===== config.mk =====
export PLATFORM = ihp-sg13g2
export DESIGN_NAME = fpu_issue_ctrl
export DESIGN_NICKNAME = d
export VERILOG_FILES = /design/src/rtl/fpu_issue_ctrl.sv
export SDC_FILE = /design/constraint.sdc
export NUM_CORES = 1
export LEC_CHECK = 0
export BUFFER_PORTS_ARGS = -buffer_cell sg13g2_buf_2
export CAP_MARGIN = 20
export CELL_PAD_IN_SITES_DETAIL_PLACEMENT = 0
export CELL_PAD_IN_SITES_GLOBAL_PLACEMENT = 2
export CORE_ASPECT_RATIO = 1.2
export CORE_MARGIN = 20
export CORE_UTILIZATION = 38
export CTS_CLUSTER_DIAMETER = 60
export CTS_CLUSTER_SIZE = 5
export DETAILED_ROUTE_END_ITERATION = 10
export HOLD_SLACK_MARGIN = 0.02
export PLACE_DENSITY = 0.95
export REMOVE_ABC_BUFFERS = 1
export SYNTH_ARGS = -nofsm -noshare
export SYNTH_HDL_FRONTEND = slang
export SYNTH_SLANG_ARGS = --single-unit

===== constraint.sdc =====
create_clock -name clk -period 3.8 [get_ports clk]
set_clock_uncertainty 0.1 [all_clocks]
set_input_delay 0.38 -clock clk [delete_from_list [all_inputs] [get_ports clk]]
set_output_delay 0.38 -clock clk [all_outputs]
set_load 0.03 [all_outputs]

===== src/rtl/fpu_issue_ctrl.sv =====
// fpu_issue_ctrl
//   Runs one FPU operation per request through the single shared FPU input
//   mux. Operand A and then operand B are fetched by driving the mux select
//   and data inputs one after the other. The operation goes to the FPU core
//   with a valid/ready handshake. The controller then waits for the done
//   pulse and returns the result with a valid/ready handshake.
//
// Ports
//   clk, rst_n            clock (rising edge), asynchronous active-low reset
//   req_*                 request channel: opcode, unary flag, operand source
//                         codes, general-register and XMM data for A and B
//   mux_src/_rs_data/_xs_data  drive the shared input mux; mux_data is its
//                         combinational output
//   fpu_valid/ready/op/a/b     issue channel to the Q15 FPU core
//   fpu_done/fpu_result   one-cycle completion pulse and result from the core
//   resp_valid/ready/data/err  response channel; err flags an illegal source
//                         code or a completion timeout
module fpu_issue_ctrl #(
  parameter int WAIT_TIMEOUT = 255,
  parameter int OP_W         = 4
) (
  input  logic            clk,
  input  logic            rst_n,
  input  logic            req_valid,
  output logic            req_ready,
  input  logic [OP_W-1:0] req_op,
  input  logic            req_unary,
  input  logic [2:0]      req_a_src,
  input  logic [2:0]      req_b_src,
  input  logic [31:0]     req_rs1,
  input  logic [31:0]     req_rs2,
  input  logic [63:0]     req_xs1,
  input  logic [63:0]     req_xs2,
  output logic [2:0]      mux_src,
  output logic [31:0]     mux_rs_data,
  output logic [63:0]     mux_xs_data,
  input  logic [63:0]     mux_data,
  output logic            fpu_valid,
  input  logic            fpu_ready,
  output logic [OP_W-1:0] fpu_op,
  output logic [63:0]     fpu_a,
  output logic [63:0]     fpu_b,
  input  logic            fpu_done,
  input  logic [63:0]     fpu_result,
  output logic            resp_valid,
  input  logic            resp_ready,
  output logic [63:0]     resp_data,
  output logic            resp_err
);

  localparam int         CNT_W   = $clog2(WAIT_TIMEOUT + 1);
  localparam logic [2:0] SRC_MAX = 3'b101;

  typedef enum logic [2:0] {
    S_IDLE,
    S_SEL_A,
    S_SEL_B,
    S_ISSUE,
    S_WAIT,
    S_RESP
  } state_t;

  state_t state;

  // Request fields still needed after the accept cycle. The A-side fields go
  // straight into the mux output registers on accept, so only B is held here.
  logic [OP_W-1:0] op_q;
  logic            unary_q;
  logic [2:0]      b_src_q;
  logic [31:0]     rs2_q;
  logic [63:0]     xs2_q;

  logic [CNT_W-1:0] wait_cnt;
  logic [CNT_W-1:0] wait_cnt_nxt;
  logic             timeout_hit;
  logic             req_fire;
  logic             req_illegal;

  // The counter holds at all-ones so that it never wraps back below the limit.
  function automatic logic [CNT_W-1:0] sat_inc(input logic [CNT_W-1:0] v);
    if (v == {CNT_W{1'b1}}) begin
      return v;
    end
    return v + CNT_W'(1);
  endfunction

  assign req_fire     = req_valid && req_ready;
  // The B source code does not matter for unary ops, because B is forced to 0.
  assign req_illegal  = (req_a_src > SRC_MAX) || (!req_unary && (req_b_src > SRC_MAX));
  assign wait_cnt_nxt = sat_inc(wait_cnt);
  assign timeout_hit  = (wait_cnt_nxt == CNT_W'(WAIT_TIMEOUT));

  // All outputs are registered. The mux drive is loaded one cycle ahead, so it
  // is already valid during SEL_A and SEL_B, and mux_data is captured at the
  // end of each of those cycles.
  always_ff @(posedge clk or negedge rst_n) begin
    if (!rst_n) begin
      state       <= S_IDLE;
      req_ready   <= 1'b1;
      op_q        <= '0;
      unary_q     <= 1'b0;
      b_src_q     <= '0;
      rs2_q       <= '0;
      xs2_q       <= '0;
      wait_cnt    <= '0;
      mux_src     <= '0;
      mux_rs_data <= '0;
      mux_xs_data <= '0;
      fpu_valid   <= 1'b0;
      fpu_op      <= '0;
      fpu_a       <= '0;
      fpu_b       <= '0;
      resp_valid  <= 1'b0;
      resp_data   <= '0;
      resp_err    <= 1'b0;
    end else begin
      case (state)
        S_IDLE: begin
          if (req_fire) begin
            op_q      <= req_op;
            unary_q   <= req_unary;
            b_src_q   <= req_b_src;
            rs2_q     <= req_rs2;
            xs2_q     <= req_xs2;
            req_ready <= 1'b0;
            if (req_illegal) begin
              resp_valid <= 1'b1;
              resp_err   <= 1'b1;
              resp_data  <= '0;
              state      <= S_RESP;
            end else begin
              mux_src     <= req_a_src;
              mux_rs_data <= req_rs1;
              mux_xs_data <= req_xs1;
              state       <= S_SEL_A;
            end
          end
        end

        S_SEL_A: begin
          fpu_a <= mux_data;
          if (unary_q) begin
            fpu_b       <= '0;
            mux_src     <= '0;
            mux_rs_data <= '0;
            mux_xs_data <= '0;
            fpu_op      <= op_q;
            fpu_valid   <= 1'b1;
            state       <= S_ISSUE;
          end else begin
            mux_src     <= b_src_q;
            mux_rs_data <= rs2_q;
            mux_xs_data <= xs2_q;
            state       <= S_SEL_B;
          end
        end

        S_SEL_B: begin
          fpu_b       <= mux_data;
          mux_src     <= '0;
          mux_rs_data <= '0;
          mux_xs_data <= '0;
          fpu_op      <= op_q;
          fpu_valid   <= 1'b1;
          state       <= S_ISSUE;
        end

        S_ISSUE: begin
          // Operands and opcode are only loaded on entry to ISSUE, so they stay
          // stable for as long as the FPU holds off ready.
          if (fpu_ready) begin
            fpu_valid <= 1'b0;
            wait_cnt  <= '0;
            state     <= S_WAIT;
          end
        end

        S_WAIT: begin
          // A completion beats a timeout that falls in the same cycle.
          if (fpu_done) begin
            resp_data  <= fpu_result;
            resp_err   <= 1'b0;
            resp_valid <= 1'b1;
            state      <= S_RESP;
          end else begin
            wait_cnt <= wait_cnt_nxt;
            if (timeout_hit) begin
              resp_data  <= '0;
              resp_err   <= 1'b1;
              resp_valid <= 1'b1;
              state      <= S_RESP;
            end
          end
        end

        S_RESP: begin
          if (resp_ready) begin
            resp_valid <= 1'b0;
            req_ready  <= 1'b1;
            state      <= S_IDLE;
          end
        end

        default: begin
          state      <= S_IDLE;
          req_ready  <= 1'b1;
          fpu_valid  <= 1'b0;
          resp_valid <= 1'b0;
        end
      endcase
    end
  end

endmodule


===== ihp-sg13g2_excerpts/config.mk =====
# From ihp-sg13g2/config.mk (excerpt)
# A value set with ?= is a default, which the design's own settings replace.
export DONT_USE_CELLS += \
sg13g2_lgcp_1 \
sg13g2_sighold \
sg13g2_slgcp_1 \
sg13g2_dfrbp_2
export IO_PLACER_V ?= Metal2
export IO_PLACER_H ?= Metal3
export CORE_MARGIN ?= 17.5
export PLACE_DENSITY ?= 0.65
export MIN_ROUTING_LAYER    ?= Metal2
export MAX_ROUTING_LAYER    ?= Metal5

===== ihp-sg13g2_excerpts/tech.lef =====
# From ihp-sg13g2/lef/sg13g2_tech.lef (excerpt)
LAYER Metal2
  TYPE ROUTING ;
  DIRECTION VERTICAL ;
  PITCH 0.48 ;
  WIDTH 0.20 ;
END Metal2
LAYER Metal3
  TYPE ROUTING ;
  DIRECTION HORIZONTAL ;
  PITCH 0.42 ;
  WIDTH 0.20 ;
END Metal3
LAYER Metal4
  TYPE ROUTING ;
  DIRECTION VERTICAL ;
  PITCH 0.48 ;
  WIDTH 0.20 ;
END Metal4
LAYER Metal5
  TYPE ROUTING ;
  DIRECTION HORIZONTAL ;
  PITCH 0.42 ;
  WIDTH 0.20 ;
END Metal5
# From ihp-sg13g2/lef/sg13g2_stdcell.lef (excerpt)
SITE CoreSite
  CLASS CORE ;
  SIZE 0.48 BY 3.78 ;
END CoreSite

===== ihp-sg13g2_excerpts/setRC.tcl =====
# From ihp-sg13g2/setRC.tcl (excerpt)
# kohm/um and pF/um, for estimates until the routed wires are extracted.
set_layer_rc -layer Metal2 -resistance 2.53519E-03 -capacitance 1.69121E-04
set_layer_rc -layer Metal3 -resistance 1.54329E-03 -capacitance 1.82832E-04
set_layer_rc -layer Metal4 -resistance 6.31424E-04 -capacitance 1.66454E-04
set_layer_rc -layer Metal5 -resistance 6.84051E-04 -capacitance 8.57431E-05
set_wire_rc -signal -resistance 2.07259E-03 -capacitance 1.73072E-04
set_wire_rc -clock -resistance 2.48603E-03 -capacitance 1.44812E-04

===== ihp-sg13g2_excerpts/cells.lib =====
/* Excerpt of the cell library that the flow read, with its values unchanged. Cells: for some kinds
   of gate, the type with the most instances after synthesis (run 1). It also covers part of the
   worst setup path after layout (run 1). Some of that path's arcs have their delay table, in full.
   Where several tables fit an arc's edges, the slowest sets its delay; tables that set no delay on
   this path are left out. Other cells, attributes and tables are omitted. */
/* ihp-sg13g2/lib/sg13g2_stdcell_typ_1p20V_25C.lib */
library (sg13g2_stdcell_typ_1p20V_25C) {
  delay_model : table_lookup;
  capacitive_load_unit (1,pf);
  leakage_power_unit : "1pW";
  time_unit : "1ns";
  voltage_unit : "1V";
  input_threshold_pct_fall : 50;
  input_threshold_pct_rise : 50;
  nom_temperature : 25;
  nom_voltage : 1.2;
  output_threshold_pct_fall : 50;
  output_threshold_pct_rise : 50;
  slew_lower_threshold_pct_fall : 20;
  slew_lower_threshold_pct_rise : 20;
  slew_upper_threshold_pct_fall : 80;
  slew_upper_threshold_pct_rise : 80;
  operating_conditions (sg13g2_stdcell_typ_1p20V_25C) {
    process : 1;
    temperature : 25;
    voltage : 1.2;
  }
  lu_table_template (TIMING_DELAY_7x7ds1) {
    variable_1 : input_net_transition;
    variable_2 : total_output_net_capacitance;
  }
  cell (sg13g2_dfrbpq_1) {
    area : 48.9888;
    cell_leakage_power : 510.516;
    pin (Q) {
      direction : "output";
      function : "IQ";
      timing () {
        related_pin : "CLK";
        timing_sense : non_unate;
        timing_type : rising_edge;
        cell_fall (TIMING_DELAY_7x7ds1) {
          index_1 ("0.0186, 0.0966, 0.174, 0.3294, 0.6408, 1.263, 2.5074");
          index_2 ("0.001, 0.0234, 0.039, 0.0648, 0.108, 0.18, 0.3");
          values ( \
            "0.154285, 0.209118, 0.243731, 0.300859, 0.396453, 0.555453, 0.820278", \
            "0.191894, 0.246853, 0.281603, 0.338701, 0.434144, 0.593605, 0.857955", \
            "0.217177, 0.272107, 0.306819, 0.363899, 0.459339, 0.618299, 0.883161", \
            "0.253708, 0.308658, 0.343414, 0.400468, 0.495945, 0.654813, 0.919667", \
            "0.304544, 0.359502, 0.394272, 0.451322, 0.546755, 0.705678, 0.97054", \
            "0.373717, 0.428682, 0.463415, 0.520528, 0.615938, 0.774976, 1.03977", \
            "0.460282, 0.51517, 0.549932, 0.607023, 0.702482, 0.861511, 1.12629" \
          );
        }
      }
    }
    pin (CLK) {
      direction : "input";
      capacitance : 0.00276968;
    }
    pin (D) {
      direction : "input";
      capacitance : 0.00141962;
    }
    pin (RESET_B) {
      direction : "input";
      capacitance : 0.00508666;
    }
    ff (IQ,IQN) {
      clear : "RESET_B'";
      clocked_on : "CLK";
      next_state : "D";
    }
  }
  cell (sg13g2_mux2_1) {
    area : 18.144;
    cell_leakage_power : 246.339;
    pin (X) {
      direction : "output";
      function : "(!S*A0)+(S*A1)";
      timing () {
        related_pin : "S";
        timing_sense : negative_unate;
        timing_type : combinational;
        when : "(A0 * !A1)";
        cell_fall (TIMING_DELAY_7x7ds1) {
          index_1 ("0.0186, 0.0966, 0.174, 0.3294, 0.6408, 1.263, 2.5074");
          index_2 ("0.001, 0.0234, 0.039, 0.0648, 0.108, 0.18, 0.3");
          values ( \
            "0.138607, 0.204684, 0.240811, 0.299048, 0.395457, 0.555442, 0.821987", \
            "0.171992, 0.237997, 0.274246, 0.332492, 0.428918, 0.58914, 0.855724", \
            "0.193266, 0.259153, 0.295551, 0.353757, 0.450214, 0.610351, 0.876965", \
            "0.223782, 0.289763, 0.326061, 0.384371, 0.480781, 0.640974, 0.90745", \
            "0.268417, 0.334422, 0.370815, 0.429111, 0.525507, 0.685743, 0.952196", \
            "0.330238, 0.396961, 0.433315, 0.491585, 0.588106, 0.748273, 1.01484", \
            "0.412935, 0.481315, 0.517845, 0.576458, 0.672935, 0.833431, 1.0999" \
          );
        }
      }
    }
    pin (A0) {
      direction : "input";
      capacitance : 0.00278055;
    }
    pin (A1) {
      direction : "input";
      capacitance : 0.00288461;
    }
    pin (S) {
      direction : "input";
      capacitance : 0.00505031;
    }
  }
  cell (sg13g2_o21ai_1) {
    area : 9.072;
    cell_leakage_power : 126.64;
    pin (Y) {
      direction : "output";
      function : "!((A1+A2)*B1)";
    }
    pin (A1) {
      direction : "input";
      capacitance : 0.00337155;
    }
    pin (A2) {
      direction : "input";
      capacitance : 0.0033406;
    }
    pin (B1) {
      direction : "input";
      capacitance : 0.00320963;
    }
  }
}

# Yosys cells after proc, flatten, opt, wreduce, memory -nomap -nowiden
# Cells that the tools add are included.
classes:
  reduce_logical: 21
  shift: 0
  bitwise: 3
  magnitude_cmp: 2
  n_mux: 49
  add_sub_neg: 1
  multipliers: 0
  n_eq_ne: 15
  div_mod_pow: 0
ops:
  columns: ["op", "count"]
  rows:
  - ["two-way mux 64 bit", 8]
  - ["case mux 64 bit (2 select lines)", 2]
  - ["case mux 64 bit (3 select lines)", 1]
  - ["two-way mux 32 bit", 3]
  - ["case mux 32 bit (3 select lines)", 1]
  - ["two-way mux 8 bit", 4]
  - ["two-way mux 3 bit", 9]
  - ["case mux 3 bit (6 select lines)", 1]
  - ["equality test 8 bit, second input constant", 2]
  - ["case mux 8 bit (2 select lines)", 1]
  - ["inequality test 2 bit, second input constant", 7]
  - ["two-way mux 1 bit", 12]
  - ["AND reduction 3 bit", 4]
  - ["case mux 3 bit (3 select lines)", 1]
  - ["adder 8 x 1 -> 8 bit, second input constant", 1]
  - ["case mux 1 bit (4 select lines)", 2]
  - ["case mux 4 bit (2 select lines)", 1]
  - ["AND reduction 4 bit", 2]
  - ["equality test 3 x 2 -> 1 bit, second input constant", 2]
  - ["equality test 3 bit, second input constant", 2]
  - ["> comparator 3 bit, second input constant", 2]
  - ["nonzero test 2 bit", 3]
  - ["OR reduction 3 bit", 2]
  - ["AND reduction 5 bit", 1]
  - ["13 further kinds", 17]
word_totals:
  latchBits: 0
  out_inout_bits: 299
  mem_count: 0
  register_bits: 414
  input_bits: 337
  ram_bits: 0
  romBits: 0

# Depth between registers and ports, before layout
# Gate-level depths: netlist (run 1).
depth:
  ltp_word: 7
  ltp_mapped: 9
  ltp_nobuf: 4

# Least setup slack after synthesis (run 1)
# OpenSTA, ideal clock, no wires.
synth_timing:
  kind: "input -> register"
  from: "input req_valid"
  to: "register rs2_q[0]"
  arrival_time_ns: 1.126
  slack_ns: 2.452
  cell_stages: 6
  cell_sequence: "nand2b_1 > nor4_1 > buf_2 > buf_4 > buf_2 > mux2_1"
synth_via:
  elab_chain_cells: 2
synth_rtl:
  columns: ["item", "line_no", "text"]
  rows:
  - ["start: declaration", "24", "input logic req_valid,"]
  - ["logical AND 1 bit", "87", "assign req_fire = req_valid && req_ready;"]
  - ["AND reduction 2 bit (no line)", null, null]
  - ["end signal: assignment", "123", "rs2_q <= req_rs2;"]
  - ["end: declaration", "70", "logic [31:0] rs2_q;"]
# No other way between the ends.
# A chain may end at the register's enable or synchronous reset.

# Worst setup path in the final report (run 1)
layout_timing:
  from: "register state[1]"
  to: "register mux_xs_data[12]"
layout_via:
  elab_chain_cells: 3
  word_cells_on_any_way: 8
  classes_between: "eq/ne: 4; mux: 1; reduce/logical: 3"
layout_rtl:
  columns: ["item", "line_no", "text"]
  rows:
  - ["start: declaration", "63", "state_t state;"]
  - ["start signal: assignment", "98", "state <= S_IDLE;"]
  - ["start signal: assignment", "130", "state <= S_RESP;"]
  - ["start signal: assignment", "135", "state <= S_SEL_A;"]
  - ["equality test 3 x 2 -> 1 bit (tied with other cells)", "117", "case (state)"]
  - ["nonzero test 3 bit (no line) / inequality test 2 bit (equally long branches)", null, null]
  - ["AND reduction 3 bit (no line)", null, null]
  - ["end signal: assignment", "134", "mux_xs_data <= req_xs1;"]
  - ["end signal: assignment", "153", "mux_xs_data <= xs2_q;"]
  - ["end: declaration", "36", "output logic [63:0] mux_xs_data,"]
# Several ways; a longest one is shown, not always the timed one.

# Use of the excerpt's cells after synthesis (run 1)
synth_cell_usage:
  columns: ["cell", "count", "area_um2"]
  rows:
  - ["dfrbpq_1", 414, 20281.4]
  - ["mux2_1", 270, 4898.9]
  - ["o21ai_1", 140, 1270.1]
  - ["types not in the excerpt (26)", 653, 6471.9]
  - ["total", 1477, 32922.3]

# Cell delays on the worst setup path of the routed design (run 1)
# Extracted parasitics: loads include the wires, and delays are computed at the effective capacitance, not at the whole load.
layout_launch:
  kind: "register -> register"
  launch_clock_arrival_ns: 0.3232
layout_path_arcs:
  columns: ["cell", "pins", "edge_in_out", "wire_delay_in_ns", "in_slew_ns", "fanout", "load_pF", "arc_delay_ns", "t_out_ns"]
  rows:
  - ["dfrbpq_1", "CLK to Q", "rise to fall", 0.0000, 0.0197, 3, 0.0103, 0.1776, 0.5007]
  - ["buf_1", "A to X", "fall to fall", 0.0001, 0.0402, 7, 0.0273, 0.1260, 0.6268]
  - ["inv_1", "A to Y", "fall to rise", 0.0002, 0.0906, 7, 0.0329, 0.1512, 0.7781]
  - ["nand4_1", "B to Y", "rise to fall", 0.0003, 0.1427, 2, 0.0135, 0.2148, 0.9932]
  - ["o21ai_1", "A1 to Y", "fall to rise", 0.0001, 0.1848, 3, 0.0224, 0.2793, 1.2726]
  - ["buf_1", "A to X", "rise to rise", 0.0006, 0.2555, 8, 0.0573, 0.2815, 1.5547]
  - ["buf_1", "A to X", "rise to rise", 0.0009, 0.2379, 8, 0.0512, 0.2610, 1.8167]
  - ["buf_1", "A to X", "rise to rise", 0.0008, 0.2137, 8, 0.0530, 0.2611, 2.0786]
  - ["mux2_1", "S to X", "rise to fall", 0.0000, 0.2209, 1, 0.0044, 0.2124, 2.2910]
layout_path_end:
  arrival_time_ns: 2.2910
  required_ns: 3.9077
  slack_ns: 1.6167

==> results.sh, run 1 <==
export IMPL_synth_top_area_share_pct=61.6
export IMPL_cts_buffer_depth=3
export IMPL_metal2_length_mm=40.8
export IMPL_metal2_usage_pct=21.0
export IMPL_viasPerCell=6.01
export IMPL_grt_busiest_layer="Metal2"
export IMPL_io_pins=636
export IMPL_cp_max_fo=8
export IMPL_wl_metal4_um=799
export IMPL_routedWlPerCell_um=39.0
export IMPL_hold_path_class="primary input to register"
export IMPL_post_synth_top_count_cell="dfrbpq_1"
export IMPL_finalHoldViolCount=0
export IMPL_ir_drop_uv=8700
export IMPL_placed_cell_area_um2=39000
export IMPL_drtIter0Drc=584
export IMPL_synthTopCellsByCount="dfrbpq_1 (414), mux2_1 (270), o21ai_1 (140)"
export IMPL_htree_num_levels=4
export IMPL_setup_viol=0
export IMPL_powerDensity_nw_per_um2=507
export IMPL_crit_arrival_ns=2.29
export IMPL_grt_use_metal4_pct=0.0414
export IMPL_area_growth_pct=34.2
export IMPL_drv_fanout=1
export IMPL_synth_seq_cells=414
export IMPL_maxCapViolCount=0
export IMPL_initial_core_util_pct=38.6
export IMPL_ys_warn_count=1
export IMPL_core_um2=85200
export IMPL_power_leakage_nw=2950
export IMPL_synth_top_cell_by_area="dfrbpq_1"
export IMPL_holdWs_ns=0.112
export IMPL_fmax_mhz=458
export IMPL_relSlewSlack_pct=76.4
export IMPL_drive_above_1_share_pct=32.5
export IMPL_ant_nets=0
export IMPL_grt_overflow=0
export IMPL_grt_pass1_wl_mm=128
export IMPL_placement_rows=84
export IMPL_slew_violations=0
export IMPL_clock_sink_count=414
export IMPL_port_buffers=635
export IMPL_fp_dieArea_um2=112000
export IMPL_setup_tns_ns=0
export IMPL_hpwl_mm=74.6
export IMPL_post_cts_resized=0
export IMPL_dr_pass1_iters=4
export IMPL_endpoint_kind="register"
export IMPL_grt_pass1_vias=15556
export IMPL_critPathKind="register to register"
export IMPL_route_vias_total=14051
export IMPL_clk_latency_ns=0.33
export IMPL_grt_max_degree=17
export IMPL_post_route_min_period_ns=2.18
export IMPL_utilization_pct=51.9
export IMPL_fp_dieH_um=362
export IMPL_worst_pin_slew_ns=0.591
export IMPL_taps=0
export IMPL_clk_pin_slew_worst_paths_ns=0.02
export IMPL_holdBufCountCts=0
export IMPL_status="finished, violations left"
export IMPL_finalNonFillerCells=2339
export IMPL_synth_area_top_cells="dfrbpq_1 (62%), mux2_1 (15%), and4_1 (4.5%)"
export IMPL_fin_nets=2660
export IMPL_place_ws_ns=1.56
export IMPL_cts_root_buffer="buf_16"
export IMPL_rsz0062_at_grt="no"
export IMPL_cts_setup_buffers=0
export IMPL_violations="max-fanout violations"
export IMPL_cp_start_kind="register"
export IMPL_antenna_found_initial=0
export IMPL_avgSynthCellArea_um2=22.3
export IMPL_gp_congestion=0.658
export IMPL_ys_seq_area_share_pct=61.6
export IMPL_power_mw=22.4
export IMPL_crit_required_ns=3.91
export IMPL_dp_cells=2218
export IMPL_min_period_over_period_pct=57.5
export IMPL_final_cell_area_um2=44200
export IMPL_ys_flop_type="dfrbpq_1"
export IMPL_n_antenna_cell=0
export IMPL_syn_inst=1477
export IMPL_cts_buffers=103
export IMPL_die_w_um=309
export IMPL_netlist_area_um2=32900
export IMPL_drc=0
export IMPL_grt_total_usage_pct=10.2
export IMPL_ys_types=29
export IMPL_cts_tree="built"
export IMPL_drt_wl_total_mm=91.1
export IMPL_metal3_usage_pct=19.9
export IMPL_wl_metal3_mm=49.4
export IMPL_timing_final_ws_setup_ns=1.62
-- routing by layer --
| metal | part of all wire [%] | up-vias |
|---|---|---|
| Metal1 | - | 7151 |
| Metal2 | 45 | 6719 |
| Metal5 | 0.15 | - |
| Metal3 | 54 | 172 |
| Metal4 | 0.88 | 9 |
-- kinds of logic after synthesis --
group	Yosys count	share of synthesized area, %
flops	414	61.6
simple gates	289	9.01
mux	270	14.9
compound gates	257	8.28
buf+inv	247	6.23
-- final timing paths --
path,from,to,slack (ns),cells after the start
setup / recovery,state[1],mux_xs_data[12],1.62,8
hold / removal,fpu_result[61],resp_data[61],0.11,3
setup reg to reg,state[1],mux_xs_data[12],1.62,8
hold reg to reg,resp_data[14],resp_data[14],0.19,2
max in group asynchronous,rst_n,xs2_q[36],2.25,5
min in group asynchronous,rst_n,fpu_b[29],0.44,2
-- critical path, cell delays in order (launching register included) --
cell and delay, ns:
dfrbpq_1 0.18, buf_1 0.13, inv_1 0.15, nand4_1 0.21, o21ai_1 0.28, buf_1 0.28, buf_1 0.26, buf_1 0.26
mux2_1 0.21
-- placed cells by master (no fill, tap or decap), types with 3 or more instances in the layout --
cell        n
and3_1      5
mux2_1    270
and4_1    103
nor3_1      7
a21o_1    102
buf_1     215
nor2_1      9
a221oi_1    4
dfrbpq_1  414
nand2_1   138
inv_1     138
o21ai_1   140
and2_1      5
a21oi_1    10
buf_16    113
buf_8       3
nor2b_1     4
nand2b_1    3
nand3_1     5
buf_2     638
-- registers in the layout (all words and copies together) (netlist names) --
register     count
op_q             4
unary_q          1
fpu_valid        1
resp_data       64
fpu_a           64
resp_err         1
fpu_op           4
xs2_q           64
wait_cnt         8
mux_src          3
rs2_q           32
mux_xs_data     64
req_ready        1
state            3
b_src_q          3
fpu_b           64
resp_valid       1
mux_rs_data     32
-- area by class of cell --
type                            count  area, um2
Fill cell                        4475      41000
Sequential cell                   414      20300
Timing Repair Buffer              853       7350
Clock buffer                      116       5200
Multi-Input combinational cell    816      10600
Inverter                          135        735
Clock inverter                      5       30.8
-- where the power goes --
group	internal, mW	total [mW]	switching [mW]
logic	2.91	6.78	3.87
clock network	4.36	6.02	1.65
registers	8.82	9.59	0.768
total	16.1	22.4	6.29
No activity file was read; power rests on OpenSTA's default activity.
==> inputs of run 2 (changes only) <==
CORE_UTILIZATION = 32   (was 38)
PLACE_DENSITY = 0.86   (was 0.95)
clock period = 1.8 ns   (was 3.8 ns; I/O delays follow)
==> results.sh, run 2 (synthesized netlist as in run 1, its figures left out) <==
export IMPL_wl_metal3_mm=51.3
export IMPL_r2r_start="state[0]"
export IMPL_cp_start_kind="register"
export IMPL_mostFrequentLayoutCells="buf_2 (676), dfrbpq_1 (414), dlygate4sd3_1 (334)"
export IMPL_die_w_um=333
export IMPL_worst_pin_slew_ns=0.481
export IMPL_metal2_length_mm=46.9
export IMPL_hpwl_mm=77.0
export IMPL_grt_total_usage_pct=9.72
export IMPL_multiInputGateArea_um2=10600
export IMPL_maxCapViolCount=0
export IMPL_taps=0
export IMPL_grt_pass1_vias=16992
export IMPL_n_antenna_cell=0
export IMPL_reg2reg_to="resp_data[21]"
export IMPL_clk_latency_ns=0.34
export IMPL_ant_nets=0
export IMPL_holdPathStages=3
export IMPL_cts_buffer_depth=3
export IMPL_htree_num_levels=4
export IMPL_cp_max_fo=8
export IMPL_viasPerCell=5.81
export IMPL_dr_pass1_iters=4
export IMPL_rrSetupSlack_ns=0.16
export IMPL_reg2regPathDepth=8
export IMPL_cts_root_buffer="buf_16"
export IMPL_post_route_min_period_ns=1.64
export IMPL_relSlewSlack_pct=80.8
export IMPL_register_area_um2=20300
export IMPL_setup_viol=0
export IMPL_wl_metal4_mm=1.70
export IMPL_core_um2=102000
export IMPL_drv_fanout=1
export IMPL_cts_tree="built"
export IMPL_gp_congestion=0.669
export IMPL_antenna_found_initial=1
export IMPL_rsz0062_at_grt="no"
export IMPL_fmax_mhz=609
export IMPL_crit_required_ns=1.91
export IMPL_finalHoldViolCount=0
export IMPL_cts_buffers=102
export IMPL_area_growth_pct=52.6
export IMPL_port_buffers=635
export IMPL_fin_nets=3035
export IMPL_placement_rows=92
export IMPL_fp_dieH_um=391
export IMPL_drtIter0Drc=1009
export IMPL_grt_max_degree=17
export IMPL_io_pins=636
export IMPL_power_leakage_nw=3760
export IMPL_critPathKind="register to register"
export IMPL_slew_violations=0
export IMPL_route_vias_total=15766
export IMPL_min_to="mux_xs_data[4]"
export IMPL_grt_overflow=0
export IMPL_fill_cells=5210
export IMPL_routedWlPerCell_um=36.9
export IMPL_violations="max-fanout violations"
export IMPL_drc=0
export IMPL_holdWs_ns=0.0755
export IMPL_status="finished, violations left"
export IMPL_crit_arrival_ns=1.75
export IMPL_min_period_over_period_pct=91.2
export IMPL_clock_sink_count=414
export IMPL_drive_above_1_share_pct=30.0
export IMPL_layout_commonest_cell="buf_2"
export IMPL_timing_final_ws_setup_ns=0.158
export IMPL_cts_setup_buffers=0
export IMPL_place_ws_ns=0.153
export IMPL_endpoint_kind="register"
export IMPL_ir_drop_uv=37900
export IMPL_drt_wl_total_mm=100
export IMPL_worstHoldStart="req_xs1[4]"
export IMPL_initial_core_util_pct=32.4
export IMPL_powerDensity_nw_per_um2=966
export IMPL_hold_path_class="primary input to register"
export IMPL_fp_dieArea_um2=130000
export IMPL_clk_pin_slew_worst_paths_ns=0.02
export IMPL_grt_pass1_wl_mm=142
-- run 2: cell types whose count changed in the layout (fill, tap and decap cells not counted), sizes merged --
| cell | before | now |
|---|---|---|
| buf | 969 | 1010 |
| dlygate4sd3 | 0 | 334 |
-- run 2: worst max-delay path by stage --
stage | cells after the start | start | end
6_report | 8 | state[0] | resp_data[21]
5_1_grt | 8 | state[0] | resp_data[21]
4_1_cts | 8 | state[2] | resp_data[21]
3_5_place_dp | 7 | state[0] | mux_xs_data[32]
3_3_place_gp | 8 | state[2] | mux_xs_data[23]
2_1_floorplan | 2 | state[0] | b_src_q[0]
-- run 2: layer usage --
layer	track usage (%)	part of all wire, %
Metal5	0.0547	0.17
Metal4	0.204	1.7
Metal3	17.9	51
Metal2	21.0	47
-- run 2: cell type report --
| class | instances | area share, % |
|---|---|---|
| sequential | 414 | 40.4 |
| timing repair buffer | 1229 | 26.7 |
| multi-input combinational | 816 | 21.1 |
| clock buffer | 115 | 10.3 |
| inverter | 135 | 1.46 |
| clock inverter | 5 | 0.0542 |
-- run 2: worst max-delay path: stages (launching register included) --
cell and delay [ns]:
dfrbpq_1 0.23, buf_1 0.18, or2_1 0.18, a21o_1 0.13
a221oi_1 0.12, buf_1 0.15, buf_2 0.14, buf_1 0.19
o21ai_1 0.09
-- run 2: power by group --
group	switching [mW]	total (mW)	internal, mW
Sequential	1.63	20.3	18.6
Clock	3.51	12.7	9.16
Combinational	8.57	15.6	7.02
-- run 2: stage by stage --
| step | setup TNS (ns) | cell area (um2) | power (mW) | util, % | cells |
|---|---|---|---|---|---|
| after detailed placement | 0 | 39600 | 35.1 | 38.9 | 2260 |
| after CTS | 0 | 50200 | 48.4 | 49.4 | 2713 |
| after global placement | 0 | 39600 | 34.8 | 38.9 | 2259 |
| after floorplan | -1255.99 | 31600 | 28.9 | - | 1365 |
| final | 0 | 50200 | 48.5 | 49.4 | 2714 |
| after global routing | 0 | 50200 | 50.2 | 49.4 | 2714 |
-- run 2: repair_timing --
action                     4_1_cts  5_1_grt
hold buffers                   333        1
gates resized for setup          0        3
hold endpoints to repair       398        1
setup endpoints to repair        0        4
==> inputs of run 3 (changes only) <==
ABC_AREA = 1   (was unset)
CORE_UTILIZATION = 30   (was 32)
PLACE_DENSITY = 0.85   (was 0.86)
==> results.sh, run 3 <==
export IMPL_synth_area_top_cells="dfrbpq_1 (66%), o21ai_1 (9.0%), nand2_1 (7.5%)"
export IMPL_ys_warn_count=1
export IMPL_synth_seq_cells=414
export IMPL_fin_nets=3109
export IMPL_finalNonFillerCells=2788
export IMPL_antenna_found_initial=2
export IMPL_viasPerCell=5.76
export IMPL_fp_dieArea_um2=130000
export IMPL_setup_viol=0
export IMPL_relSlewSlack_pct=88.1
export IMPL_cts_buffers=103
export IMPL_cts_buffer_depth=3
export IMPL_initial_core_util_pct=30.6
export IMPL_clock_sink_count=414
export IMPL_htree_num_levels=4
export IMPL_finalHoldViolCount=0
export IMPL_clk_pin_slew_worst_paths_ns=0.02
export IMPL_drtIter0Drc=677
export IMPL_power_leakage_nw=3750
export IMPL_drc=0
export IMPL_drv_fanout=1
export IMPL_netlist_area_um2=30700
export IMPL_dr_pass1_iters=5
export IMPL_cp_start_kind="register"
export IMPL_worst_pin_slew_ns=0.297
export IMPL_synthTopCellsByCount="dfrbpq_1 (414), nand2_1 (316), o21ai_1 (304)"
export IMPL_avgSynthCellArea_um2=19.8
export IMPL_route_vias_total=16055
export IMPL_mostFrequentLayoutCells="buf_2 (666), dfrbpq_1 (414), dlygate4sd3_1 (332)"
export IMPL_slew_violations=0
export IMPL_syn_inst=1546
export IMPL_endpoint_kind="register"
export IMPL_gp_congestion=0.691
export IMPL_post_route_min_period_ns=1.67
export IMPL_synth_top_cell_by_area="dfrbpq_1"
export IMPL_hpwl_mm=77.4
export IMPL_drt_wl_total_mm=100
export IMPL_grt_total_usage_pct=9.84
export IMPL_ir_drop_uv=15200
export IMPL_violations="max-fanout violations"
export IMPL_cts_root_buffer="buf_16"
export IMPL_placement_rows=91
export IMPL_synth_top_area_share_pct=66.1
export IMPL_dp_cells=2335
export IMPL_place_ws_ns=0.110
export IMPL_fill_cells=5413
export IMPL_crit_arrival_ns=1.76
export IMPL_holdWs_ns=0.109
export IMPL_min_period_over_period_pct=92.7
export IMPL_fp_dieH_um=390
export IMPL_taps=0
export IMPL_routedWlPerCell_um=35.9
export IMPL_fmax_mhz=599
export IMPL_drive_above_1_share_pct=29.2
export IMPL_grt_pass1_vias=17380
export IMPL_grt_max_degree=17
export IMPL_cp_max_fo=8
export IMPL_die_w_um=332
export IMPL_ys_flop_type="dfrbpq_1"
export IMPL_ys_seq_area_share_pct=66.1
export IMPL_post_synth_top_count_cell="dfrbpq_1"
export IMPL_core_um2=100000
export IMPL_maxCapViolCount=0
export IMPL_port_buffers=635
export IMPL_status="finished, violations left"
export IMPL_layout_commonest_cell="buf_2"
export IMPL_cts_tree="built"
export IMPL_cts_setup_buffers=0
export IMPL_ys_types=24
export IMPL_clk_latency_ns=0.33
export IMPL_rsz0062_at_grt="no"
export IMPL_n_antenna_cell=0
export IMPL_area_growth_pct=57.1
export IMPL_io_pins=636
export IMPL_grt_overflow=0
export IMPL_powerDensity_nw_per_um2=966
export IMPL_crit_required_ns=1.89
export IMPL_timing_final_ws_setup_ns=0.132
export IMPL_critPathKind="register to register"
export IMPL_grt_pass1_wl_mm=143
export IMPL_hold_path_class="primary input to register"
export IMPL_ant_nets=0
## run 3: cell count changes after synthesis, moves of 7 or more
cell     previous run  this run
a21o_1            102         2
buf_4               6        18
mux2_1            270       108
nand2_1           138       316
a22oi_1             1       100
o21ai_1           140       304
and4_1            103         0
buf_2              38        16
inv_1             135       154
buf_8              17         5
nor3_1              7         0
buf_1              48        61
## run 3: metal layers
metal   vias to the layer above  routed length, um  global-route usage (%)
Metal5                        -                311                  0.0837
Metal2                     7665              39600                    18.4
Metal1                     7980                  -                       -
Metal3                      393              58000                    20.3
Metal4                       17               2270                   0.287
## run 3: worst paths after layout
kind | startpoint | endpoint | slack (ns) | cells after the start
min in group asynchronous | rst_n | xs2_q[19] | 0.13 | 2
max in group asynchronous | rst_n | xs2_q[53] | 0.84 | 5
max reg2reg | state[2] | mux_rs_data[26] | 0.13 | 9
min reg2reg | fpu_b[13] | fpu_b[13] | 0.18 | 2
max | state[2] | mux_rs_data[26] | 0.13 | 9
min | req_xs1[39] | mux_xs_data[39] | 0.11 | 3
## run 3: cell families (layout without fill, tap and decap cells)
logic type	Yosys count	after routing	synth area share [%]
compound gates	417	417	13.0
flops	414	414	66.1
simple gates	350	350	8.57
buf+inv	256	1498	5.93
mux	108	108	6.39
xor+xnor	1	1	0.0473
## run 3: what timing repair did
item | 4_1_cts | 5_1_grt
hold endpoints to repair | 397 | 0
hold buffers | 332 | 0
resized for setup | 0 | 3
setup endpoints to repair | 0 | 33
## run 3: through the flow
stage / setup TNS (ns) / area [um2] / util (%) / total power, mW
after floorplan: -660.93 / 29700 / - / 27.0
after detailed placement: 0 / 37500 / 37.5 / 33.1
final: 0 / 48200 / 48.1 / 46.6
after global placement: 0 / 37500 / 37.4 / 32.8
after global routing: 0 / 48200 / 48.1 / 48.3
after CTS: 0 / 48200 / 48.1 / 46.4
## run 3: cell type report
class	instances	area, um2	share of cell area [%]
multi-input combinational	876	8590	17.8
sequential	414	20300	42.1
clock inverter	4	21.8	0.0452
clock buffer	117	5220	10.8
timing repair buffer	1221	13200	27.5
inverter	156	853	1.77
## run 3: report_power, final
group | internal, mW | switching [mW]
logic | 4.98 | 8.61
registers | 18.6 | 1.61
clock network | 9.24 | 3.52
total | 32.8 | 13.7
## run 3: worst max-delay path, stage by stage, from the launching register on
cell and delay, ns:
dfrbpq_1 0.22, inv_1 0.09, nand2_2 0.06, inv_1 0.06
nor2_2 0.11, buf_2 0.19, buf_1 0.22, buf_1 0.22
a22oi_1 0.14, o21ai_1 0.12
